--- src/rtl/ram_arbiter.sv ---
// ram_arbiter: two-port arbiter in front of a single-port synchronous RAM.
// Grants at most one access per cycle, with streaks capped at MAX_HOLD under
// contention. Reads return two cycles after the grant, to the issuing port.
// Optional feature macro: RAM_ARB_ROUND_ROBIN_EN (IDLE ties go to the port
// not granted most recently); undefined means IDLE ties always go to port 0.
module ram_arbiter #(
   parameter int AW       = 12,
   parameter int DW       = 16,
   parameter int MAX_HOLD = 8
) (
   input  logic          clock,
   input  logic          n_reset,
   input  logic          req0,
   input  logic          req1,
   input  logic          we0,
   input  logic          we1,
   input  logic [AW-1:0] addr0,
   input  logic [AW-1:0] addr1,
   input  logic [DW-1:0] wdata0,
   input  logic [DW-1:0] wdata1,
   output logic          gnt0,
   output logic          gnt1,
   output logic          rvalid0,
   output logic          rvalid1,
   output logic [DW-1:0] rdata0,
   output logic [DW-1:0] rdata1,
   output logic [AW-1:0] m_addr,
   output logic [DW-1:0] m_data,
   output logic          m_wren,
   input  logic [DW-1:0] m_q
);

   localparam int STAGES = 2;
   localparam logic [7:0] HOLD_LIM = 8'(MAX_HOLD);

   typedef enum logic [1:0] {IDLE, OWN0, OWN1} state_t;

   typedef struct packed {
      logic          we;
      logic [AW-1:0] addr;
      logic [DW-1:0] wdata;
   } port_req_t;

   state_t          state, state_nx;
   logic [7:0]      hold, hold_nx, hold_inc;
   logic            grant, grant_port, tie_port, at_limit, rd_issue;
   port_req_t       preq0, preq1, sel;
   logic [STAGES:1] vld_pipe, port_pipe;
   logic [DW-1:0]   q_cap;

   assign preq0    = {we0, addr0, wdata0};
   assign preq1    = {we1, addr1, wdata1};
   assign sel      = grant_port ? preq1 : preq0;
   assign at_limit = (hold >= HOLD_LIM);
   // Saturate so a long sole-requester streak never wraps below the limit.
   assign hold_inc = (hold == 8'hFF) ? hold : hold + 8'd1;
   assign rd_issue = grant & ~sel.we;

`ifdef RAM_ARB_ROUND_ROBIN_EN
   logic last_port;

   // Remember the most recently granted port; reset value makes port 0 win first.
   always_ff @(posedge clock) begin
      if (!n_reset)   last_port <= 1'b1;
      else if (grant) last_port <= grant_port;
   end

   assign tie_port = ~last_port;
`else
   assign tie_port = 1'b0;
`endif

   // State and hold-counter register.
   always_ff @(posedge clock) begin
      if (!n_reset) begin
         state <= IDLE;
         hold  <= 8'd0;
      end else begin
         state <= state_nx;
         hold  <= hold_nx;
      end
   end

   // Grant selection and next state; an owner change restarts the streak at 1.
   always_comb begin
      grant      = 1'b0;
      grant_port = 1'b0;
      state_nx   = IDLE;
      hold_nx    = 8'd0;
      case (state)
         OWN0: begin
            if (req0 && !(req1 && at_limit)) begin grant = 1'b1; grant_port = 1'b0; end
            else if (req1)                   begin grant = 1'b1; grant_port = 1'b1; end
         end
         OWN1: begin
            if (req1 && !(req0 && at_limit)) begin grant = 1'b1; grant_port = 1'b1; end
            else if (req0)                   begin grant = 1'b1; grant_port = 1'b0; end
         end
         default: begin
            if (req0 && req1) begin grant = 1'b1; grant_port = tie_port; end
            else if (req0)    begin grant = 1'b1; grant_port = 1'b0; end
            else if (req1)    begin grant = 1'b1; grant_port = 1'b1; end
         end
      endcase
      if (grant) begin
         state_nx = grant_port ? OWN1 : OWN0;
         hold_nx  = (state_nx == state) ? hold_inc : 8'd1;
      end
   end

   // Grant pulses and the registered RAM request; address/data hold when idle.
   always_ff @(posedge clock) begin
      if (!n_reset) begin
         gnt0   <= 1'b0;
         gnt1   <= 1'b0;
         m_wren <= 1'b0;
         m_addr <= '0;
         m_data <= '0;
      end else begin
         gnt0   <= grant & ~grant_port;
         gnt1   <= grant &  grant_port;
         m_wren <= grant & sel.we;
         if (grant) begin
            m_addr <= sel.addr;
            m_data <= sel.wdata;
         end
      end
   end

   // Read return: capture m_q one edge after the grant, present it on the next.
   always_ff @(posedge clock) begin
      if (!n_reset) begin
         vld_pipe  <= '0;
         port_pipe <= '0;
         q_cap     <= '0;
         rvalid0   <= 1'b0;
         rvalid1   <= 1'b0;
         rdata0    <= '0;
         rdata1    <= '0;
      end else begin
         vld_pipe  <= {vld_pipe[STAGES-1:1], rd_issue};
         port_pipe <= {port_pipe[STAGES-1:1], grant_port};
         if (vld_pipe[1]) q_cap <= m_q;
         rvalid0 <= vld_pipe[STAGES] & ~port_pipe[STAGES];
         rvalid1 <= vld_pipe[STAGES] &  port_pipe[STAGES];
         if (vld_pipe[STAGES] && !port_pipe[STAGES]) rdata0 <= q_cap;
         if (vld_pipe[STAGES] &&  port_pipe[STAGES]) rdata1 <= q_cap;
      end
   end

endmodule

--- config.mk ---
export PLATFORM = ihp-sg13g2
export DESIGN_NAME = ram_arbiter
export DESIGN_NICKNAME = d
export VERILOG_FILES = /design/src/rtl/ram_arbiter.sv
export SDC_FILE = /design/constraint.sdc
export NUM_CORES = 1
export LEC_CHECK = 0
export BUFFER_PORTS_ARGS = -buffer_cell sg13g2_buf_2
export CORE_MARGIN = 20
export CORE_UTILIZATION = 30
export CTS_CLUSTER_SIZE = 5
export DETAILED_ROUTE_END_ITERATION = 8
export PLACE_DENSITY = 0.58
export SLEW_MARGIN = 15
export SYNTH_ARGS = -nofsm -noshare
export SYNTH_HDL_FRONTEND = slang
export SYNTH_SLANG_ARGS = --single-unit
export TNS_END_PERCENT = 50
--- constraint.sdc ---
create_clock -name clock -period 2.41 [get_ports clock]
set_input_delay 0.723 -clock clock [delete_from_list [all_inputs] [get_ports clock]]
set_output_delay 0.723 -clock clock [all_outputs]
set_load 0.01 [all_outputs]
==> out/results.txt, run 1 <==
Post-route setup slack -> 0.907 ns
Top cells by area, synth -> dfrbpq_1, a21oi_1, a221oi_1, inv_1, o21ai_1
Max_cap viols -> 0
H-tree depth -> 4
GR Layer Usage Metal2 -> 0.123
Area Growth Syn to Fin -> 30.4%
RSZ-0062 raised after global routing -> false
Fillers -> 1737
Post-Route Utilization -> 0.406
Switching Share -> 0.160
Num ports -> 143
Post_cts resized -> 0
Largest net degree at the start of global routing -> 17
Postcts setup bufs -> 0
Routed via count -> 3850
GRT Max-Usage Layer -> Metal2
Clock Sink Count -> 94
Slew Viols, Final -> 0
Min Tclk post-route -> 1.50 ns
Hold-fix buffers, CTS -> 0
Vias per cell -> 5.01
Post-Route WL -> 17.4 mm
R2R depth -> 7
Std-Cell Rows -> 43
Final ANT Viol Nets -> 0
GRT Metal3 Usage -> 0.101
Yosys cell types -> 28
Top cell type's share of synthesized area -> 0.544
Clock Power Share -> 0.372
Critical path endpoint -> m_data[11]
Flops & latches, synth -> 94
Combinational Power Share -> 0.065
Die Area -> 43300 um2
CTS Buffer Depth -> 2
Pins over their fanout limit -> 1
Arr. time, crit path -> 1.66 ns
CP Launch Point -> req1
DRC viols -> 0
Post-layout net count -> 847
TritonRoute pass-1 iters -> 4
Root buf cell -> buf_8
Worst Setup End Kind -> flip-flop
Worst hold path type -> flip-flop to flip-flop
Final hold slack -> 0.281 ns
Share of cells above drive strength 1 -> 0.217
Metal4 global-route usage -> 0
Pre-CTS setup slack -> 0.615 ns
Leakage -> 1060 nW
Main synth FF type -> dfrbpq_1
Largest area contributor in the netlist -> dfrbpq_1
PortBufs -> 142
Yosys warns -> 1
Register area share after synthesis -> 0.544
Mean post-synth cell area -> 16.7 um2
R2R Setup Slk -> 1.04 ns
Initial Util -> 0.311
Worst slew margin -> 0.857
GRT Residual Overflow -> 0
Failing checks -> fanout limit
Fin Clk Skew -> 0.00459 ns
Iteration-0 DRC Markers -> 113
CP max FO -> 8
Power, Total -> 3.92 mW
Global-route wire length before repair -> 27.1 mm
NetSw -> 0.627 mW
Avg WL per Cell -> 22.6 um
Worst skew pair latency -> 0.30 ns
Setup_tns -> 0 ns
Period utilization -> 0.624
N_taps -> 0
Core footprint -> 27200 um2
RD Place Congestion -> 0.583
Chip height -> 208 um
Internal -> 3.29 mW
Status -> finished, violations left
CTS tree -> done
Power Density -> 355 nW/um2
CTS Buf Count -> 17
Final hold vios -> 0
FMAX -> 0.665 GHz
Die width -> 208 um
CP required -> 2.56 ns
Startpoint Class -> primary input
VDD IR max -> 3450 uV
Post-synthesis instance total -> 507
Synthesized area -> 8470 um2
Clk slew on worst S/H paths -> 0.03 ns
Total GRT Usage -> 0.0557
Worst Tran Pin Value -> 0.359 ns
Post-DP HPWL -> 14.3 mm
Worst R2R Start -> hold[7]
Sequential power share -> 0.563
# setup viols final -> 0
Vias in the first global route -> 4238
Antenna diodes -> 0
Crit Reg-Reg Endpoint -> m_data[11]
Initial antenna violation count -> 0
Setup CP Type -> primary input to flip-flop
==> power groups by stage <==
stage | Clock [mW] | Sequential, mW | Combinational (mW)
finish | 1.46 | 2.21 | 0.255
CTS | 1.49 | 2.21 | 0.256
detailed placement | 0 | 2.23 | 0.255
global route | 1.54 | 2.21 | 0.289
global placement | 0 | 2.23 | 0.254
floorplan | 0 | 2.22 | 0.152
==> critical path, stage by stage <==
cell and delay, ns:
buf_2 0.10, buf_1 0.17, o21ai_1 0.07, and2_2 0.12, buf_1 0.15, buf_1 0.18, a221oi_1 0.14
==> through the flow <==
step                instance area, um2  instances
global route                     11000        769
global placement                 10300        750
detailed placement               10300        750
floorplan                         9140        600
CTS                              11000        769
finish                           11000        769
==> how the worst min path moves through the flow <==
stage | from | end | slack [ns] | cells past startpoint
3_5_place_dp | gnt1 | port_pipe[2] | 0.27 | 1
6_report | gnt1 | port_pipe[2] | 0.28 | 1
5_1_grt | gnt1 | port_pipe[2] | 0.29 | 1
4_1_cts | gnt1 | port_pipe[2] | 0.28 | 1
2_1_floorplan | hold[2] | hold[2] | 0.27 | 2
3_3_place_gp | gnt1 | port_pipe[2] | 0.27 | 1
==> cells by family after synthesis <==
family | count (synthesis) | synth area share
compound gates | 131 | 0.159
buf+inv | 101 | 0.0983
other cells | 1 | 0.000857
simple gates | 163 | 0.162
flops | 94 | 0.544
mux | 17 | 0.0364
==> final cells by class <==
| type | instances | area (um2) | share of cell area |
|---|---|---|---|
| Clock inverter | 2 | 10.9 | 0.000986 |
| Timing Repair Buffer | 191 | 1650 | 0.149 |
| Clock buffer | 17 | 749 | 0.0678 |
| Sequential cell | 94 | 4600 | 0.417 |
| Multi-Input combinational cell | 311 | 3020 | 0.274 |
| Inverter | 60 | 327 | 0.0296 |
| Tie cell | 94 | 682 | 0.0618 |
==> cell usage after synthesis, types with 6 or more instances <==
cell type,n
mux2_1,17
a21oi_1,67
nor2b_1,6
buf_1,24
a221oi_1,28
dfrbpq_1,94
inv_1,60
nand2b_1,18
buf_2,8
and2_1,21
nand2_1,41
o21ai_1,35
nand3_1,23
nor2_1,41
==> state kept, by name, summed over array words and instances, names as in the netlist <==
| signal | flops |
|---|---|
| gnt0 | 1 |
| gnt1 | 1 |
| hold | 8 |
| m_addr | 12 |
| m_data | 16 |
| m_wren | 1 |
| port_pipe | 1 |
| q_cap | 16 |
| rdata0 | 16 |
| rdata1 | 16 |
| rvalid0 | 1 |
| rvalid1 | 1 |
| state | 2 |
| vld_pipe | 2 |
==> layer usage <==
metal	wire length [um]	up-vias	share of wire
Metal2	8500	1632	0.49
Metal1	-	2200	-
Metal5	0	-	0
Metal3	8850	18	0.51
Metal4	55	0	0.0032
==> placed cells by master (no fill, tap or decap) <==
| cell type | Yosys | layout |
|---|---|---|
| or3_1 | 1 | 1 |
| a221oi_1 | 28 | 28 |
| buf_8 | 4 | 1 |
| a21o_1 | 1 | 1 |
| nor2_1 | 41 | 41 |
| mux2_1 | 17 | 17 |
| buf_1 | 24 | 47 |
| and4_2 | 1 | 1 |
| o21ai_1 | 35 | 35 |
| and4_1 | 1 | 1 |
| nor3_2 | 2 | 2 |
| nor2b_1 | 6 | 6 |
| nand2b_1 | 18 | 18 |
| dfrbpq_1 | 94 | 94 |
| nand2_1 | 41 | 41 |
| and3_2 | 1 | 1 |
| nor3_1 | 4 | 4 |
| and2_2 | 1 | 1 |
| buf_16 | 3 | 16 |
| nor2_2 | 1 | 1 |
| buf_2 | 8 | 144 |
| tiehi | 1 | 94 |
| and2_1 | 21 | 21 |
| inv_1 | 60 | 62 |
| nand3_1 | 23 | 23 |
| a21oi_1 | 67 | 67 |
| nand3b_1 | 1 | 1 |
Power figures use the tool's default switching activity.
==> run 2: changes to the inputs <==
--- a/config.mk
+++ b/config.mk
@@ -5,12 +5,13 @@
 export SDC_FILE = /design/constraint.sdc
 export NUM_CORES = 1
 export LEC_CHECK = 0
+export ABC_AREA = 1
 export BUFFER_PORTS_ARGS = -buffer_cell sg13g2_buf_2
 export CORE_MARGIN = 20
 export CORE_UTILIZATION = 30
 export CTS_CLUSTER_SIZE = 5
 export DETAILED_ROUTE_END_ITERATION = 8
-export PLACE_DENSITY = 0.58
+export PLACE_DENSITY = 0.6
 export SLEW_MARGIN = 15
 export SYNTH_ARGS = -nofsm -noshare
 export SYNTH_HDL_FRONTEND = slang
==> constraint.sdc (replaced) <==
create_clock -name clock -period 1.3 [get_ports clock]
set_input_delay 0.39 -clock clock [delete_from_list [all_inputs] [get_ports clock]]
set_output_delay 0.39 -clock clock [all_outputs]
set_load 0.01 [all_outputs]
==> out/results.txt, run 2 <==
Status -> finished, violations left (unchanged)
Failing checks -> fanout limit (unchanged)
Post-Route WL -> 17.6 mm (was 17.4 mm)
Commonest non-fill, non-tap cell in the layout -> buf_2 (unchanged)
FMAX -> 0.831 GHz
R2R Setup Slk -> 0.1 ns (was 1.04 ns)
Footprint of the multi-input gates -> 2540 um2 (was 3020 um2)
CP max FO -> 8 (unchanged)
Clk slew on worst S/H paths -> 0.03 ns (about the same)
Power, Total -> 7.50 mW (was 3.92 mW)
Antenna diodes -> 0 (unchanged)
Crit-path cells -> nor3_2 -> nand3_1 -> a21oi_2 -> buf_1 -> buf_2 -> buf_4 -> nand3_1 -> nand3_1 -> nand2_1 (was buf_2 -> buf_1 -> o21ai_1 -> and2_2 -> buf_1 -> buf_1 -> a221oi_1)
Pre-CTS setup slack -> -0.0659 ns (was 0.615 ns)
Core footprint -> 25600 um2 (was 27200 um2)
Most frequent cells after synthesis -> dfrbpq_1, nand3_1, inv_1 (was dfrbpq_1, a21oi_1, inv_1)
CP required -> 1.48 ns (was 2.56 ns)
Register area share after synthesis -> 0.587 (was 0.544)
Fillers -> 1621 (was 1737)
Most frequent cells in the layout -> buf_2, dfrbpq_1, tiehi, nand3_1, inv_1 (was buf_2, dfrbpq_1, tiehi, a21oi_1, inv_1)
Initial Util -> 0.306 (was 0.311)
Max_cap viols -> 0 (unchanged)
CTS tree -> done (unchanged)
Area Growth Syn to Fin -> 40.3% (was 30.4%)
CTS Buf Count -> 17 (unchanged)
VDD IR max -> 10700 uV (was 3450 uV)
Largest net degree at the start of global routing -> 17 (unchanged)
Vias in the first global route -> 4207 (was 4238)
Post-route setup slack -> 0.0970 ns (was 0.907 ns)
Leakage -> 965 nW (was 1060 nW)
Std-Cell Rows -> 42 (was 43)
Final ANT Viol Nets -> 0 (unchanged)
Min Tclk post-route -> 1.20 ns
Top cells by area, synth -> dfrbpq_1, nand3_1, a21oi_1, nand2_1, inv_1 (was dfrbpq_1, a21oi_1, a221oi_1, inv_1, o21ai_1)
N_taps -> 0 (unchanged)
Top cell type's share of synthesized area -> 0.587 (was 0.544)
Arr. time, crit path -> 1.38 ns (was 1.66 ns)
Post-DP HPWL -> 14.6 mm (was 14.3 mm)
PortBufs -> 142 (unchanged)
DRC viols -> 0 (unchanged)
Simple-gate share of the synthesized area -> 0.185 (was 0.162)
Startpoint Class -> flip-flop (was primary input)
Mean post-synth cell area -> 15.7 um2 (was 16.7 um2)
Power Density -> 681 nW/um2 (was 355 nW/um2)
TritonRoute pass-1 iters -> 4 (unchanged)
Routed via count -> 3893 (was 3850)
Yosys warns -> 1 (unchanged)
Most numerous cell in the Yosys netlist -> dfrbpq_1 (unchanged)
Period utilization -> 0.925
Setup_tns -> 0 ns (unchanged)
Worst Tran Pin Value -> 0.177 ns (was 0.359 ns)
Root buf cell -> buf_8 (unchanged)
XOR/XNOR share of the synthesized area -> 0.0111 (was 0)
Worst Setup End Kind -> flip-flop (unchanged)
Delay of the slowest critical-path stage -> 0.20 ns (was 0.18 ns)
Chip height -> 202 um (was 208 um)
Largest area contributor in the netlist -> dfrbpq_1 (unchanged)
Num ports -> 143 (unchanged)
Iteration-0 DRC Markers -> 99 (was 113)
RD Place Congestion -> 0.597 (was 0.583)
H-tree depth -> 4 (unchanged)
Avg WL per Cell -> 22.2 um (was 22.6 um)
Global-route wire length before repair -> 27.3 mm (was 27.1 mm)
Flops & latches, synth -> 94 (unchanged)
Post-synthesis mux area share -> 0 (was 0.0364)
Initial antenna violation count -> 0 (unchanged)
Main combinational cell family by area after synthesis -> simple AND/OR/NAND/NOR gates (unchanged)
Share of cells above drive strength 1 -> 0.235 (was 0.217)
Post-synthesis compound-gate area fraction -> 0.127 (was 0.159)
Crit path top cell by count -> nand3_1 (was buf_1)
Post-layout net count -> 873 (was 847)
Pins over their fanout limit -> 1 (unchanged)
Crit-path slowest cell -> dfrbpq_1 (was buf_1)
Main synth FF type -> dfrbpq_1 (unchanged)
Post-synthesis instance total -> 498 (was 507)
Final hold vios -> 0 (unchanged)
Total GRT Usage -> 0.0592 (was 0.0557)
Vias per cell -> 4.90 (was 5.01)
Die Area -> 40700 um2 (was 43300 um2)
Storage cell area -> 4600 um2 (unchanged)
Setup CP Type -> flip-flop to flip-flop (was primary input to flip-flop)
GRT Residual Overflow -> 0 (unchanged)
Yosys cell types -> 19 (was 28)
Synthesized area -> 7840 um2 (was 8470 um2)
Slew Viols, Final -> 0 (unchanged)
Die width -> 202 um (was 208 um)
Fin Clk Skew -> 0.0167 ns (was 0.00459 ns)
Worst hold path type -> flip-flop to flip-flop (unchanged)
# setup viols final -> 0 (unchanged)
CTS Buffer Depth -> 2 (unchanged)
Worst skew pair latency -> 0.31 ns (was 0.30 ns)
Clock Sink Count -> 94 (unchanged)
Worst slew margin -> 0.930 (was 0.857)
[run 2: cell count changes in the layout (fill, tap and decap cells not counted), moves of 17 or more]
| cell | change |
|---|---|
| nand3_1 | +63 |
| nor2_1 | -30 |
| and2_1 | -20 |
| nand2_1 | +24 |
| mux2_1 | -17 |
| inv_1 | +20 |
| nand2b_1 | -18 |
| a221oi_1 | -28 |
[run 2: path summary, 6_finish.rpt]
check | to | cells after the start | from
setup / recovery | m_addr[2] | 9 | hold[4]
hold / removal | vld_pipe[2] | 2 | vld_pipe[1]
setup reg to reg | m_addr[2] | 9 | hold[4]
hold reg to reg | vld_pipe[2] | 2 | vld_pipe[1]
[run 2: power breakdown]
part / internal (mW) / switching [mW]
Sequential: 4.13 / 0.0504
Combinational: 0.262 / 0.346
Clock: 1.85 / 0.856
Total: 6.24 / 1.25
[run 2: metrics by stage]
step | utilization | std cells | area [um2] | hold slack, ns
after floorplan | - | 591 | 8520 | 0.246
after global placement | 0.398 | 774 | 10200 | 0.250
after detailed placement | 0.398 | 774 | 10200 | 0.254
after CTS | 0.428 | 793 | 11000 | 0.244
after global routing | 0.430 | 795 | 11000 | 0.227
final | 0.430 | 795 | 11000 | 0.247
[run 2: critical path, delay by kind of cell, from the launching register on]
family,cells,cell delay [ns]
compound gates,1,0.10
flops,1,0.20
buf+inv,3,0.32
simple gates,5,0.47
[run 2: layout make-up]
cell class | count | area share
repair buffers | 219 | 0.179
tie cells | 94 | 0.0620
multi-input cells | 288 | 0.231
clock inverters | 2 | 0.000989
inverters | 81 | 0.0402
clock buffers | 17 | 0.0681
flip-flops and latches | 94 | 0.419
[run 2: layer usage]
metal	wire, um	up-vias	global-route usage
Metal5	0	-	0
Metal4	97	0	0
Metal3	9270	36	0.113
Metal2	8280	1658	0.124
Metal1	-	2199	-
[run 2: kinds of logic after synthesis]
logic type	after synthesis
other	1
AO/OA/AOI/OAI	109
buffers and inverters	115
XOR/XNOR	6
AND/OR/NAND/NOR	173
flip-flops	94
[run 2: what timing repair did]
item,CTS,global route
setup buffers,0,2
hold buffers,0,0
setup endpoints to repair,0,28
resized for setup,0,5
